==> config.mk <==
export PLATFORM = ihp-sg13g2
export DESIGN_NAME = bwt_req_arbiter
export DESIGN_NICKNAME = d
export VERILOG_FILES = /design/src/rtl/bwt_arb_pkg.sv /design/src/rtl/bwt_req_tag_fifo.sv /design/src/rtl/bwt_req_arbiter.sv
export SDC_FILE = /design/constraint.sdc
export NUM_CORES = 1
export LEC_CHECK = 0
export ABC_AREA = 1
export BUFFER_PORTS_ARGS = -buffer_cell sg13g2_buf_1
export CAP_MARGIN = 25
export CORE_ASPECT_RATIO = 0.5
export CORE_MARGIN = 20
export CORE_UTILIZATION = 35
export CTS_BUF_LIST = sg13g2_buf_8 sg13g2_buf_16
export DETAILED_ROUTE_END_ITERATION = 12
export SLEW_MARGIN = 30
export SYNTH_ARGS = -nofsm -noshare
export SYNTH_HDL_FRONTEND = slang
export SYNTH_HIERARCHICAL = 1
export SYNTH_SLANG_ARGS = --single-unit
==> constraint.sdc <==
create_clock -name clk -period 2.7 [get_ports clk]
set_input_delay 0.27 -clock clk [delete_from_list [all_inputs] [get_ports clk]]
set_output_delay 0.27 -clock clk [all_outputs]
set_load 0.1 [all_outputs]
==> src/rtl/bwt_arb_pkg.sv <==
// Shared types and default sizes for the BWT occurrence-memory request arbiter.
package bwt_arb_pkg;

  localparam int unsigned DEF_ADDR_W    = 42;
  localparam int unsigned TAG_RN_W      = 8;
  localparam int unsigned DEF_MAX_OUTST = 16;

  typedef enum logic {
    SRC_FWD = 1'b0,
    SRC_BWD = 1'b1
  } src_e;

  typedef struct packed {
    src_e                read_src;
    logic [TAG_RN_W-1:0] read_num;
  } tag_t;

  // Round-robin successor of a source.
  function automatic src_e other_src(input src_e s);
    return (s == SRC_FWD) ? SRC_BWD : SRC_FWD;
  endfunction

endpackage

==> src/rtl/bwt_req_tag_fifo.sv <==
// In-order tag FIFO: remembers which requester issued each in-flight memory read.
module bwt_req_tag_fifo
  import bwt_arb_pkg::*;
#(
  parameter int unsigned DEPTH = DEF_MAX_OUTST
) (
  input  logic                   clk,
  input  logic                   rst,
  input  logic                   push,
  input  tag_t                   push_tag,
  input  logic                   pop,
  output tag_t                   head,
  output logic                   full,
  output logic                   empty,
  output logic [$clog2(DEPTH):0] count
);

  localparam int unsigned PTR_W = $clog2(DEPTH);
  localparam int unsigned CNT_W = PTR_W + 1;

  tag_t             mem_q [DEPTH];
  logic [PTR_W-1:0] wr_ptr_q, wr_ptr_d;
  logic [PTR_W-1:0] rd_ptr_q, rd_ptr_d;
  logic [CNT_W-1:0] count_q, count_d;
  logic             do_push, do_pop;

  assign full    = (count_q == CNT_W'(DEPTH));
  assign empty   = (count_q == '0);
  assign do_push = push && !full;
  assign do_pop  = pop && !empty;
  assign head    = mem_q[rd_ptr_q];
  assign count   = count_q;

  // Pointer and occupancy update; push and pop may coincide.
  always_comb begin
    wr_ptr_d = wr_ptr_q + PTR_W'(do_push);
    rd_ptr_d = rd_ptr_q + PTR_W'(do_pop);
    count_d  = count_q + CNT_W'(do_push) - CNT_W'(do_pop);
  end

  // Control registers.
  always_ff @(posedge clk) begin
    if (rst) begin
      wr_ptr_q <= '0;
      rd_ptr_q <= '0;
      count_q  <= '0;
    end else begin
      wr_ptr_q <= wr_ptr_d;
      rd_ptr_q <= rd_ptr_d;
      count_q  <= count_d;
    end
  end

  // Tag storage; contents are only meaningful while counted.
  always_ff @(posedge clk) begin
    if (do_push) begin
      mem_q[wr_ptr_q] <= push_tag;
    end
  end

endmodule

==> src/rtl/bwt_req_arbiter.sv <==
// Round-robin arbiter sharing the BWT occurrence-memory request port between the
// forward and backward datapaths, with in-order response routing.
// Optional: define ARB_PERF_CNT_EN to build the grant/stall performance counters.
module bwt_req_arbiter
  import bwt_arb_pkg::*;
#(
  parameter int unsigned ADDR_W    = DEF_ADDR_W,
  parameter int unsigned RN_W      = TAG_RN_W,
  parameter int unsigned MAX_OUTST = DEF_MAX_OUTST
) (
  input  logic                       clk,
  input  logic                       rst,
  input  logic                       fwd_req_valid,
  input  logic [RN_W-1:0]            fwd_req_read_num,
  input  logic [ADDR_W-1:0]          fwd_req_addr_k,
  input  logic [ADDR_W-1:0]          fwd_req_addr_l,
  output logic                       fwd_stall,
  input  logic                       bwd_req_valid,
  input  logic [RN_W-1:0]            bwd_req_read_num,
  input  logic [ADDR_W-1:0]          bwd_req_addr_k,
  input  logic [ADDR_W-1:0]          bwd_req_addr_l,
  output logic                       bwd_stall,
  output logic                       mem_req_valid,
  input  logic                       mem_req_ready,
  output logic [ADDR_W-1:0]          mem_req_addr_k,
  output logic [ADDR_W-1:0]          mem_req_addr_l,
  output logic [RN_W-1:0]            mem_req_read_num,
  input  logic                       mem_rsp_valid,
  output logic                       fwd_rsp_valid,
  output logic                       bwd_rsp_valid,
  output logic [RN_W-1:0]            rsp_read_num,
  output logic [$clog2(MAX_OUTST):0] outstanding,
  output logic                       rsp_err,
  output logic [31:0]                perf_fwd_grants,
  output logic [31:0]                perf_bwd_grants,
  output logic [31:0]                perf_stall_cycles
);

  localparam int unsigned CNT_W = $clog2(MAX_OUTST) + 1;

  logic              hold_f_full_q, hold_f_full_d;
  logic [RN_W-1:0]   hold_f_rn_q, hold_f_rn_d;
  logic [ADDR_W-1:0] hold_f_k_q, hold_f_k_d, hold_f_l_q, hold_f_l_d;
  logic              hold_b_full_q, hold_b_full_d;
  logic [RN_W-1:0]   hold_b_rn_q, hold_b_rn_d;
  logic [ADDR_W-1:0] hold_b_k_q, hold_b_k_d, hold_b_l_q, hold_b_l_d;

  src_e              rr_q, rr_d, grant_q, grant_d, grant;
  logic              lock_q, lock_d;
  logic              rsp_err_q, rsp_err_d;
  logic              fire, issue_f, issue_b, cap_f, cap_b;

  tag_t              push_tag, head_tag;
  logic              fifo_full, fifo_empty;
  logic [CNT_W-1:0]  fifo_count;

  // Grant selection: hold the previous owner while a request is waiting on ready.
  always_comb begin
    grant = grant_q;
    if (!lock_q) begin
      if (hold_f_full_q && hold_b_full_q) begin
        grant = rr_q;
      end else if (hold_b_full_q) begin
        grant = SRC_BWD;
      end else begin
        grant = SRC_FWD;
      end
    end
  end

  assign mem_req_valid = (hold_f_full_q || hold_b_full_q) && !fifo_full;
  assign fire          = mem_req_valid && mem_req_ready;
  assign issue_f       = fire && (grant == SRC_FWD);
  assign issue_b       = fire && (grant == SRC_BWD);
  assign fwd_stall     = hold_f_full_q && !issue_f;
  assign bwd_stall     = hold_b_full_q && !issue_b;
  assign cap_f         = fwd_req_valid && !fwd_stall;
  assign cap_b         = bwd_req_valid && !bwd_stall;

  // Issued payload comes from the granted hold.
  always_comb begin
    mem_req_addr_k   = hold_f_k_q;
    mem_req_addr_l   = hold_f_l_q;
    mem_req_read_num = hold_f_rn_q;
    if (grant == SRC_BWD) begin
      mem_req_addr_k   = hold_b_k_q;
      mem_req_addr_l   = hold_b_l_q;
      mem_req_read_num = hold_b_rn_q;
    end
    push_tag.read_src = grant;
    push_tag.read_num = TAG_RN_W'(mem_req_read_num);
  end

  // Next state for the skid holds, grant lock, round-robin pointer and error flag.
  always_comb begin
    hold_f_full_d = hold_f_full_q;
    hold_f_rn_d   = hold_f_rn_q;
    hold_f_k_d    = hold_f_k_q;
    hold_f_l_d    = hold_f_l_q;
    hold_b_full_d = hold_b_full_q;
    hold_b_rn_d   = hold_b_rn_q;
    hold_b_k_d    = hold_b_k_q;
    hold_b_l_d    = hold_b_l_q;
    if (cap_f) begin
      hold_f_full_d = 1'b1;
      hold_f_rn_d   = fwd_req_read_num;
      hold_f_k_d    = fwd_req_addr_k;
      hold_f_l_d    = fwd_req_addr_l;
    end else if (issue_f) begin
      hold_f_full_d = 1'b0;
    end
    if (cap_b) begin
      hold_b_full_d = 1'b1;
      hold_b_rn_d   = bwd_req_read_num;
      hold_b_k_d    = bwd_req_addr_k;
      hold_b_l_d    = bwd_req_addr_l;
    end else if (issue_b) begin
      hold_b_full_d = 1'b0;
    end
    lock_d    = mem_req_valid && !mem_req_ready;
    grant_d   = grant;
    rr_d      = fire ? other_src(grant) : rr_q;
    rsp_err_d = rsp_err_q || (mem_rsp_valid && fifo_empty);
  end

  // Arbiter state registers.
  always_ff @(posedge clk) begin
    if (rst) begin
      hold_f_full_q <= 1'b0;
      hold_f_rn_q   <= '0;
      hold_f_k_q    <= '0;
      hold_f_l_q    <= '0;
      hold_b_full_q <= 1'b0;
      hold_b_rn_q   <= '0;
      hold_b_k_q    <= '0;
      hold_b_l_q    <= '0;
      lock_q        <= 1'b0;
      grant_q       <= SRC_FWD;
      rr_q          <= SRC_FWD;
      rsp_err_q     <= 1'b0;
    end else begin
      hold_f_full_q <= hold_f_full_d;
      hold_f_rn_q   <= hold_f_rn_d;
      hold_f_k_q    <= hold_f_k_d;
      hold_f_l_q    <= hold_f_l_d;
      hold_b_full_q <= hold_b_full_d;
      hold_b_rn_q   <= hold_b_rn_d;
      hold_b_k_q    <= hold_b_k_d;
      hold_b_l_q    <= hold_b_l_d;
      lock_q        <= lock_d;
      grant_q       <= grant_d;
      rr_q          <= rr_d;
      rsp_err_q     <= rsp_err_d;
    end
  end

  bwt_req_tag_fifo #(
    .DEPTH (MAX_OUTST)
  ) u_tag_fifo (
    .clk      (clk),
    .rst      (rst),
    .push     (fire),
    .push_tag (push_tag),
    .pop      (mem_rsp_valid),
    .head     (head_tag),
    .full     (fifo_full),
    .empty    (fifo_empty),
    .count    (fifo_count)
  );

  assign fwd_rsp_valid = mem_rsp_valid && !fifo_empty && (head_tag.read_src == SRC_FWD);
  assign bwd_rsp_valid = mem_rsp_valid && !fifo_empty && (head_tag.read_src == SRC_BWD);
  assign rsp_read_num  = fifo_empty ? '0 : RN_W'(head_tag.read_num);
  assign outstanding   = fifo_count;
  assign rsp_err       = rsp_err_q;

`ifdef ARB_PERF_CNT_EN
  logic [31:0] perf_f_q, perf_f_d, perf_b_q, perf_b_d, perf_s_q, perf_s_d;

  // Grant and stall-cycle counters, free-running with natural wrap.
  always_comb begin
    perf_f_d = perf_f_q + 32'(issue_f);
    perf_b_d = perf_b_q + 32'(issue_b);
    perf_s_d = perf_s_q + 32'(fwd_stall || bwd_stall);
  end

  // Counter registers.
  always_ff @(posedge clk) begin
    if (rst) begin
      perf_f_q <= '0;
      perf_b_q <= '0;
      perf_s_q <= '0;
    end else begin
      perf_f_q <= perf_f_d;
      perf_b_q <= perf_b_d;
      perf_s_q <= perf_s_d;
    end
  end

  assign perf_fwd_grants   = perf_f_q;
  assign perf_bwd_grants   = perf_b_q;
  assign perf_stall_cycles = perf_s_q;
`else
  assign perf_fwd_grants   = '0;
  assign perf_bwd_grants   = '0;
  assign perf_stall_cycles = '0;
`endif

endmodule
==> impl_summary.log, run 1 <==
INFO  metric dr.first_iter.drc_count = 832
INFO  metric grt_max_degree = 9
INFO  metric crit_arrival = 1.97 ns
INFO  metric hold_ws = 0.160 ns
INFO  metric drt-pass1-iter-count = 5
INFO  metric final.setup_skew = 0.0113 ns
INFO  metric min_path_type = input pin to flip-flop
INFO  metric port_buffers = 300
INFO  metric timing.hold.worst.start = mem_req_ready
INFO  metric critPathMaxStageDelay = 0.25 ns
INFO  metric crit-reg2reg-capture = u_tag_fifo/mem_q[4][5]
INFO  metric p_leak = 3650 nW
INFO  metric detail_route.wirelength.metal2 = 47.1 mm
INFO  metric coreArea = 0.0976 sq mm
INFO  metric setup.worst_path.class = flip-flop to output port
INFO  metric dpl_worst_slack = 0.635 ns
INFO  metric mapped_cell_area = 0.0347 sq mm
INFO  metric well_tap_count = 0
INFO  metric syn_area_per_cell = 13.7 sq um
INFO  metric avgViaCountPerCell = 5.13
INFO  metric finalSetupTns = 0 ns
INFO  metric layout.cells.most_common = sg13g2_nand2_1
INFO  metric rows = 58
INFO  metric antenna-diode-count = 0
INFO  metric routed-via-count = 17,000
INFO  metric worst_slew_margin_rel = 80.6%
INFO  metric max-clock-path-buffers = 3
INFO  metric fanout_violations = 0
INFO  metric timing.critical_path.required = 2.43 ns
INFO  metric post_route_cells_drive_above_1_share = 3.39%
INFO  metric final_gp_congestion = 0.511
INFO  metric design_power_total = 15.5 mW
INFO  metric number_of_fillers_in_the_final_layout = 6,169
INFO  metric post-route-period-util = 83.0%
INFO  metric clock_latency = 0.29 ns
INFO  metric critical_path_peak_fanout = 8
INFO  metric yosys_warnings = 4
INFO  metric die_width = 485 um
INFO  metric numClockSinks = 347
INFO  metric reg2reg_setup_slack = 0.59 ns
INFO  metric tritoncts = built
INFO  metric drc_errors = 0
INFO  metric wirelength = 79.3 mm
INFO  metric tightestPinTransition = 0.487 ns
INFO  metric cts_inserted_buffers = 53
INFO  metric gr-usage-all-layers = 7.87%
INFO  metric worstRegToRegCells = 12
INFO  metric detail-route-antenna-nets = 0
INFO  metric max_freq = 0.446 GHz
INFO  metric slew_viol_final = 0
INFO  metric clkSlewWorstSetupHoldPaths = 0.02 ns
INFO  metric cts_resized = 0
INFO  metric chip_height = 263 um
INFO  metric status = finished, final reports clean
INFO  metric area_growth_syn_to_layout = 19.8%
INFO  metric setup_repair_after_global_routing_missed_its_margin = false
INFO  metric power_per_unit_of_standard_cell_area = 373 mW/mm^2
INFO  metric ys_seq_area_share = 49.0%
INFO  metric boundaryPins = 397
INFO  metric post-cts-setup-buffers = 0
INFO  metric critical_path.cell_chain = buf_1, buf_1, buf_1, buf_1, nand2_1, nand3_1, nand3_1, and2_1, a22oi_1, nor2b_1, buf_2
INFO  metric timing.critical_path.mode_cell = sg13g2_buf_1
INFO  metric hpwlAfterDp = 65.5 mm
INFO  metric grt_overflow_total = 0
INFO  metric mostFrequentLayoutCells = sg13g2_nand2_1, sg13g2_buf_1, sg13g2_inv_1
INFO  metric cap_viol_max_count = 0
INFO  metric critical_path.top_delay_family = buffers and inverters
INFO  metric start_util = 35.6%
INFO  metric yosys.cell_types.count = 29
INFO  metric route.metal3.wl = 28.9 mm
INFO  metric die_area = 0.128 sq mm
INFO  metric cp_slowest_cell = sg13g2_dfrbpq_1
INFO  metric wire_length_of_the_first_global_routing_pass = 119 mm
INFO  metric number_of_global_route_vias_before_repair = 16,900
INFO  metric grt_antenna_before_repair = 0
INFO  metric fin_ws = 0.458 ns
INFO  metric wire_per_inst = 24.0 um
INFO  metric final_net_count = 3,491
INFO  metric layout_min_cycle_time = 2.24 ns
INFO  metric crit_path_end_kind = output port
INFO  metric worst_setup_path_start_kind = flip-flop
INFO  metric wl_metal4 = 3.25 mm
INFO  metric cts-htree-levels = 3
INFO  metric hold-path-cell-count = 2
INFO  metric syn_inst = 2,540
INFO  metric final_hold_violations = 0
INFO  metric r2r-start = u_tag_fifo/count[1]
INFO  metric flops_latches_synth = 347
INFO  metric setup_viol_count_final = 0
INFO  metric min_delay_worst_endpoint = lock_q
INFO  metric cp_num_buf_inv = 5
INFO  metric clockRootBuffer = sg13g2_buf_16
INFO  metric holdBufCountCts = 0
INFO  metric ir_worst_vdd = 0.00849 V
[routing by layer]
layer	up-vias	GRT usage, %	share of wire [%]
Metal4	2	0.240	4.1
Metal1	9087	-	-
Metal2	7484	21.7	59
Metal3	378	10.7	36
Metal5	-	0	0.0088
[state kept, by name (all words and copies together) (netlist names)]
signal               flops
hold_b_full_q            1
hold_f_rn_q              8
u_tag_fifo/rd_ptr_q      4
u_tag_fifo/wr_ptr_q      4
u_tag_fifo/count         5
hold_b_rn_q              8
hold_f_l_q              42
hold_b_k_q              42
grant_q                  1
rr_q                     1
hold_f_full_q            1
hold_f_k_q              42
u_tag_fifo/mem_q       144
hold_b_l_q              42
rsp_err                  1
lock_q                   1
[metrics by stage]
stage | std cells | area, sq um | utilization, %
global route | 3304 | 41600 | 42.6
detailed placement | 3246 | 39000 | 39.9
global placement | 3246 | 39000 | 39.9
floorplan | 2980 | 37900 | -
finish | 3304 | 41600 | 42.6
CTS | 3304 | 41600 | 42.6
[Yosys cell counts (all sizes together)]
master	count	share of area [%]
buf	273	8.5
nand3	259	6.8
o21ai	280	7.3
nand2b	15	0.39
nor2	216	4.6
and2	8	0.21
nand2	592	12
nor2b	105	2.8
nor4	1	0.031
dfrbpq	347	49
tiehi	2	0.042
xnor2	4	0.17
a22oi	4	0.12
xor2	1	0.042
nand4	4	0.13
nor3	12	0.33
a21oi	56	1.5
tielo	1	0.021
inv	360	5.7
[worst reg2reg max path, stage delays in order (launching register included)]
cell and delay [ns]:
sg13g2_dfrbpq_1 0.30, sg13g2_inv_8 0.05, sg13g2_nand4_1 0.11, sg13g2_inv_1 0.10, sg13g2_nor3_2 0.23, sg13g2_nand2_2 0.18, sg13g2_inv_1 0.07, sg13g2_nand2_1 0.07
sg13g2_nor2_1 0.21, sg13g2_nand2_1 0.24, sg13g2_buf_1 0.19, sg13g2_buf_1 0.14, sg13g2_o21ai_1 0.10
[area by class of cell]
cell class / count / area, sq um / area share [%]
Timing Repair Buffer: 539 / 4000 / 9.62
Inverter: 360 / 1980 / 4.75
Tie cell: 443 / 3220 / 7.73
Multi-Input combinational cell: 1557 / 12800 / 30.7
Sequential cell: 347 / 17000 / 40.9
Clock buffer: 58 / 2630 / 6.32
[cells by family (layout without fill, tap and decap cells)]
kind of cell,Yosys count,count (layout),share of synthesized area (%)
AND/OR/NAND/NOR,1212,1212,27.7
buffers and inverters,633,957,14.2
flip-flops,347,347,49.0
AO/OA/AOI/OAI,340,340,8.90
XOR/XNOR,5,5,0.209
other,3,443,0.0627
[worst max path at each step]
stage	cells after the start	start	slack, ns	end
floorplan	10	hold_f_full_q	0.48	u_tag_fifo/mem_q[0][1]
global placement	12	u_tag_fifo/count[2]	0.75	hold_f_k_q[33]
detailed placement	12	u_tag_fifo/count[2]	0.63	hold_f_k_q[34]
CTS	11	u_tag_fifo/rd_ptr_q[2]	0.38	rsp_read_num[5]
global route	11	u_tag_fifo/rd_ptr_q[2]	0.24	rsp_read_num[5]
finish	11	u_tag_fifo/rd_ptr_q[2]	0.46	rsp_read_num[5]
[where the power goes]
group / switching, mW / internal [mW] / total [mW]
logic: 2.42 / 0.747 / 3.17
registers: 0.143 / 7.49 / 7.63
clock network: 1.59 / 3.12 / 4.71
Power figures use the tool's default switching activity.
==> run 2, diff against run 1 <==
- clock period: 2.7 -> 2.2 ns (I/O delays scaled with it)
==> impl_summary.log, run 2 (synthesized netlist as in run 1, its figures left out) <==
INFO  metric status = finished, final reports clean
INFO  metric cap_viol_max_count = 0 (unchanged)
INFO  metric clock_latency = 0.29 ns (about the same)
INFO  metric wire_per_inst = 23.8 um (-0.67%)
INFO  metric die_area = 0.128 sq mm (unchanged)
INFO  metric wirelength = 79.2 mm (-0.16%)
INFO  metric min_path_type = input pin to flip-flop
INFO  metric seq_power_share = 48.3% (-0.9 points)
INFO  metric ir_worst_vdd = 0.0120 V (+41%)
INFO  metric worst_slew_margin_rel = 80.8% (+0.20 points)
INFO  metric clkPwrFrac = 30.0% (-0.4 points)
INFO  metric max_freq = 0.494 GHz
INFO  metric crit_arrival = 1.81 ns (-0.16 ns)
INFO  metric mostFrequentLayoutCells = sg13g2_nand2_1, sg13g2_buf_1, sg13g2_inv_1
INFO  metric number_of_global_route_vias_before_repair = 16,700 (-1.0%)
INFO  metric layout.cells.most_common = sg13g2_nand2_1
INFO  metric antenna-diode-count = 0 (unchanged)
INFO  metric tightestPinTransition = 0.482 ns (-0.00494 ns)
INFO  metric max-clock-path-buffers = 3 (unchanged)
INFO  metric area_growth_syn_to_layout = 22.6%
INFO  metric dr.first_iter.drc_count = 897 (+7.8%)
INFO  metric boundaryPins = 397 (unchanged)
INFO  metric grt_max_degree = 9 (unchanged)
INFO  metric final_gp_congestion = 0.501 (-2.1%)
INFO  metric clkSlewWorstSetupHoldPaths = 0.03 ns (about the same)
INFO  metric avgViaCountPerCell = 5.02 (-2.1%)
INFO  metric design_power_total = 19.4 mW (+25%)
INFO  metric rows = 58 (unchanged)
INFO  metric detail-route-antenna-nets = 0 (unchanged)
INFO  metric detail_route.wirelength.metal2 = 47.4 mm (+0.43%)
INFO  metric holdBufCountCts = 0 (unchanged)
INFO  metric p_int = 14.2 mW (+25%)
INFO  metric timing.critical_path.mode_cell = sg13g2_buf_1
INFO  metric chip_height = 263 um (unchanged)
INFO  metric port_buffers = 300 (unchanged)
INFO  metric critical_path_peak_fanout = 8 (unchanged)
INFO  metric setup_repair_after_global_routing_missed_its_margin = false
INFO  metric timing.critical_path.required = 1.98 ns (-0.45 ns)
INFO  metric p_leak = 3630 nW (-0.44%)
INFO  metric largest-register = u_tag_fifo/mem_q
INFO  metric setup_viol_count_final = 0 (unchanged)
INFO  metric slew_viol_final = 0 (unchanged)
INFO  metric power_switching = 5.17 mW (+25%)
INFO  metric well_tap_count = 0 (unchanged)
INFO  metric power_per_unit_of_standard_cell_area = 455 mW/mm^2 (+22%)
INFO  metric hpwlAfterDp = 65.2 mm (-0.41%)
INFO  metric cts-htree-levels = 3 (unchanged)
INFO  metric final_net_count = 3,508 (+0.49%)
INFO  metric crit-reg2reg-capture = u_tag_fifo/mem_q[5][6]
INFO  metric net_switching_share_of_the_total_power = 26.7% (-0.080 points)
INFO  metric coreArea = 0.0976 sq mm (unchanged)
INFO  metric clockRootBuffer = sg13g2_buf_16
INFO  metric crit_path_end_kind = output port
INFO  metric largest_register_ffs = 144 (unchanged)
INFO  metric tritoncts = built
INFO  metric fanout_violations = 0 (unchanged)
INFO  metric routed-via-count = 16,700 (-1.6%)
INFO  metric start_util = 35.6% (unchanged)
INFO  metric layout.core_utilization = 43.7% (+1.0 points)
INFO  metric critPathMaxStageDelay = 0.23 ns (-0.02 ns)
INFO  metric critical_path.cell_chain = buf_2, buf_1, buf_1, a21oi_1, o21ai_1, nand3_1, a22oi_1, nor2b_1, buf_8
INFO  metric reg2reg_setup_slack = 0.23 ns (-0.36 ns)
INFO  metric finalSetupTns = 0 ns (unchanged)
INFO  metric worst_setup_path_endpoint = rsp_read_num[5]
INFO  metric setup.worst_path.class = flip-flop to output port
INFO  metric startpoint = u_tag_fifo/rd_ptr_q[2]
INFO  metric numClockSinks = 347 (unchanged)
INFO  metric post-route-period-util = 92.1%
INFO  metric power.combinational.fraction = 21.7% (+1.3 points)
INFO  metric wire_length_of_the_first_global_routing_pass = 119 mm (+0.17%)
INFO  metric post_route_cells_drive_above_1_share = 6.32% (+2.9 points)
INFO  metric route.metal3.wl = 29.3 mm (+1.6%)
INFO  metric final_hold_violations = 0 (unchanged)
INFO  metric gr-usage-all-layers = 7.90% (+0.023 points)
INFO  metric die_width = 485 um (unchanged)
INFO  metric cp_slowest_cell = sg13g2_dfrbpq_1
INFO  metric worstRegToRegCells = 11 (-1)
INFO  metric final.setup_skew = 0.0122 ns (+0.000927 ns)
INFO  metric grt_overflow_total = 0 (unchanged)
INFO  metric r2r-start = u_tag_fifo/count[1]
INFO  metric drt-pass1-iter-count = 5 (unchanged)
INFO  metric worst_setup_path_start_kind = flip-flop
INFO  metric cts_inserted_buffers = 53 (unchanged)
INFO  metric drc_errors = 0 (unchanged)
INFO  metric layout_min_cycle_time = 2.03 ns
INFO  metric wl_metal4 = 2.47 mm (-24%)
INFO  metric grt_antenna_before_repair = 0 (unchanged)
## run 2: cell types whose count changed in the layout (fill, tap and decap cells not counted), sizes merged
cell and delta:
buf +17
## run 2: worst min-delay path by stage
stage | to | start | cells after the start
after floorplan | u_tag_fifo/mem_q[12][7] | u_tag_fifo/mem_q[12][7] | 2
after global placement | rsp_err | rsp_err | 2
after detailed placement | u_tag_fifo/mem_q[12][8] | u_tag_fifo/mem_q[12][8] | 2
after CTS | rsp_err | rst | 2
after global routing | lock_q | mem_req_ready | 2
final | lock_q | mem_req_ready | 2
## run 2: per-layer routing
layer / GRT usage (%) / share of wire [%] / vias up
Metal1: - / - / 9126
Metal2: 21.5 / 60 / 7223
Metal3: 11.1 / 37 / 320
Metal4: 0.142 / 3.1 / 3
Metal5: 0 / 0.0076 / -
## run 2: critical path, delay by kind of cell, from the launching register on
kind / cells / cell delay (ns)
buffers and inverters: 4 / 0.66
AND/OR/NAND/NOR: 2 / 0.32
AO/OA/AOI/OAI: 3 / 0.30
flip-flops: 1 / 0.23
## run 2: power by group through the flow
| stage | Clock [mW] | Sequential [mW] | Combinational (mW) |
|---|---|---|---|
| floorplan | 0 | 9.49 | 3.00 |
| global placement | 0 | 9.42 | 4.17 |
| detailed placement | 0 | 9.43 | 4.21 |
| CTS | 5.88 | 9.37 | 4.22 |
| global route | 6.11 | 9.40 | 4.53 |
| finish | 5.81 | 9.37 | 4.21 |
## run 2: what timing repair did
action	in CTS	in global routing
setup buffers	0	0
setup endpoints to repair	0	12
resized for setup	0	7
## run 2: area by class of cell
cell class,count,area [sq um]
fillers,6049,55000
clock buffers,58,2630
repair buffers,556,4970
multi-input cells,1557,12800
inverters,360,1990
tie cells,443,3220
flip-flops and latches,347,17000
## run 2: per-stage QoR
step	setup slack (ns)	hold slack, ns	std cells	cell area [sq um]
2_1_floorplan	0.0828	0.265	2980	37900
3_3_place_gp	0.273	0.274	3263	39900
3_5_place_dp	0.253	0.280	3263	39900
4_1_cts	0.0677	0.110	3321	42600
5_1_grt	0.00271	0.126	3321	42600
6_report	0.175	0.179	3321	42600
==> run 3, diff against run 2 <==
- CORE_MARGIN: 20 -> unset
- SKIP_CTS_REPAIR_TIMING: unset -> 1
==> impl_summary.log, run 3 (synthesized netlist as in run 1, its figures left out) <==
INFO  metric timing.critical_path.mode_cell = sg13g2_nand2_1
INFO  metric slew_viol_final = 0 (unchanged)
INFO  metric status = finished, final reports clean
INFO  metric setup_viol_count_final = 0 (unchanged)
INFO  metric max-clock-path-buffers = 3 (unchanged)
INFO  metric cts-htree-levels = 3 (unchanged)
INFO  metric grt_max_degree = 9 (unchanged)
INFO  metric layout.cells.most_common = sg13g2_nand2_1
INFO  metric start_util = 35.6% (unchanged)
INFO  metric wire_per_inst = 23.7 um (-0.62%)
INFO  metric reg2reg_setup_slack = 0.27 ns (+0.04 ns)
INFO  metric ir_worst_vdd = 0.0163 V (+36%)
INFO  metric largest_register_ffs = 144 (unchanged)
INFO  metric post-route-period-util = 91.9% (-0.20 points)
INFO  metric die_area = 0.124 sq mm (-2.9%)
INFO  metric worstRegToRegCells = 11 (unchanged)
INFO  metric clockRootBuffer = sg13g2_buf_16
INFO  metric boundaryPins = 397 (unchanged)
INFO  metric critical_path.cell_chain = nand2_1, nand2_1, nand2_1, buf_8, buf_8, buf_2, buf_1, buf_2, o21ai_1, buf_4
INFO  metric final_gp_congestion = 0.498 (-0.56%)
INFO  metric port_buffers = 300 (unchanged)
INFO  metric max_freq = 0.495 GHz (+0.21%)
INFO  metric tritoncts = built
INFO  metric hpwlAfterDp = 64.9 mm (-0.51%)
INFO  metric area_growth_syn_to_layout = 22.8%
INFO  metric wirelength = 78.7 mm (-0.53%)
INFO  metric clkSlewWorstSetupHoldPaths = 0.02 ns (about the same)
INFO  metric finalSetupTns = 0 ns (unchanged)
INFO  metric detail-route-antenna-nets = 0 (unchanged)
INFO  metric routed-via-count = 16,700 (+0.33%)
INFO  metric rows = 58 (unchanged)
INFO  metric layout_min_cycle_time = 2.02 ns (-0.00431 ns)
INFO  metric critPathMaxStageDelay = 0.22 ns (about the same)
INFO  metric crit_arrival = 1.80 ns (about the same)
INFO  metric dr.first_iter.drc_count = 925 (+3.1%)
INFO  metric largest-register = u_tag_fifo/mem_q
INFO  metric r2r-start = u_tag_fifo/count[1]
INFO  metric worst_slew_margin_rel = 80.9% (+0.17 points)
INFO  metric coreArea = 0.0976 sq mm (unchanged)
INFO  metric setup.worst_path.class = flip-flop to output port
INFO  metric worst_setup_path_endpoint = mem_req_addr_l[24]
INFO  metric p_leak = 3620 nW (-0.41%)
INFO  metric number_of_global_route_vias_before_repair = 16,700 (+0.14%)
INFO  metric mostFrequentLayoutCells = sg13g2_nand2_1, sg13g2_buf_1, sg13g2_inv_1
INFO  metric cts_inserted_buffers = 53 (unchanged)
INFO  metric setup_repair_after_global_routing_missed_its_margin = false
INFO  metric fanout_violations = 0 (unchanged)
INFO  metric cp_slowest_cell = sg13g2_buf_4
INFO  metric drt-pass1-iter-count = 5 (unchanged)
INFO  metric numClockSinks = 347 (unchanged)
INFO  metric gr-usage-all-layers = 8.06% (+0.17 points)
INFO  metric hold_ws = 0.165 ns (-0.0147 ns)
INFO  metric min_path_type = input pin to flip-flop
INFO  metric worst_setup_path_start_kind = flip-flop
INFO  metric grt_overflow_total = 0 (unchanged)
INFO  metric timing.critical_path.required = 1.98 ns (about the same)
INFO  metric critical_path_peak_fanout = 8 (unchanged)
INFO  metric final_hold_violations = 0 (unchanged)
INFO  metric final.setup_skew = 0.00755 ns (-0.00469 ns)
INFO  metric drc_errors = 0 (unchanged)
INFO  metric die_width = 480 um (-1.0%)
INFO  metric crit_path_end_kind = output port
INFO  metric avgViaCountPerCell = 5.03 (+0.24%)
INFO  metric grt_antenna_before_repair = 0 (unchanged)
INFO  metric hold-path-cell-count = 2 (unchanged)
INFO  metric startpoint = hold_f_full_q
INFO  metric wire_length_of_the_first_global_routing_pass = 118 mm (-1.1%)
INFO  metric well_tap_count = 0 (unchanged)
INFO  metric cap_viol_max_count = 0 (unchanged)
INFO  metric tightestPinTransition = 0.478 ns (-0.00418 ns)
INFO  metric antenna-diode-count = 0 (unchanged)
INFO  metric power_per_unit_of_standard_cell_area = 455 mW/mm^2 (about the same)
INFO  metric post_route_cells_drive_above_1_share = 5.81% (-0.52 points)
INFO  metric chip_height = 258 um (-1.9%)
INFO  metric clock_latency = 0.28 ns (about the same)
INFO  metric final_net_count = 3,511 (+0.086%)
INFO  metric crit-reg2reg-capture = u_tag_fifo/mem_q[4][2]
[run 3: changes by cell type in the layout (fill, tap and decap cells not counted), sizes merged]
| cell | before | now |
|---|---|---|
| buf | 614 | 617 |
[run 3: report_power, final]
group          internal [mW]  switching, mW
clock network           3.83           1.98
registers               9.19          0.179
logic                   1.19           3.01
[run 3: metal layers]
metal	wire, um	track usage, %
Metal2	47300	22.0
Metal3	29600	11.3
Metal4	1880	0.0239
Metal5	0	0
[run 3: cell type report]
type,instances,area (sq um)
fill,6106,54900
sequential,347,17000
multi-input combinational,1557,12800
timing repair buffer,559,5020
tie,443,3220
clock buffer,58,2630
inverter,360,1990
[run 3: worst min-delay path by stage]
stage,slack [ns],startpoint,end
floorplan,0.26,u_tag_fifo/mem_q[12][7],u_tag_fifo/mem_q[12][7]
global placement,0.27,rsp_err,rsp_err
detailed placement,0.28,rsp_err,rsp_err
CTS,0.15,mem_req_ready,lock_q
global route,0.15,mem_req_ready,lock_q
finish,0.16,mem_req_ready,lock_q
[run 3: metrics by stage]
step	total power, mW	instances	util (%)	setup slack (ns)	cell area, sq um
2_1_floorplan	12.5	2980	-	0.0828	37900
3_3_place_gp	13.6	3266	41.0	0.340	40000
3_5_place_dp	13.6	3266	41.0	0.290	40000
4_1_cts	19.5	3324	43.7	0.0156	42600
5_1_grt	20.1	3324	43.7	0.00816	42600
6_report	19.4	3324	43.7	0.179	42600
[run 3: worst max-delay path, delay by kind of cell (launching register included)]
| family | cells | cell delay, ns |
|---|---|---|
| buf+inv | 6 | 0.82 |
| simple gates | 3 | 0.35 |
| flops | 1 | 0.20 |
| compound gates | 1 | 0.16 |
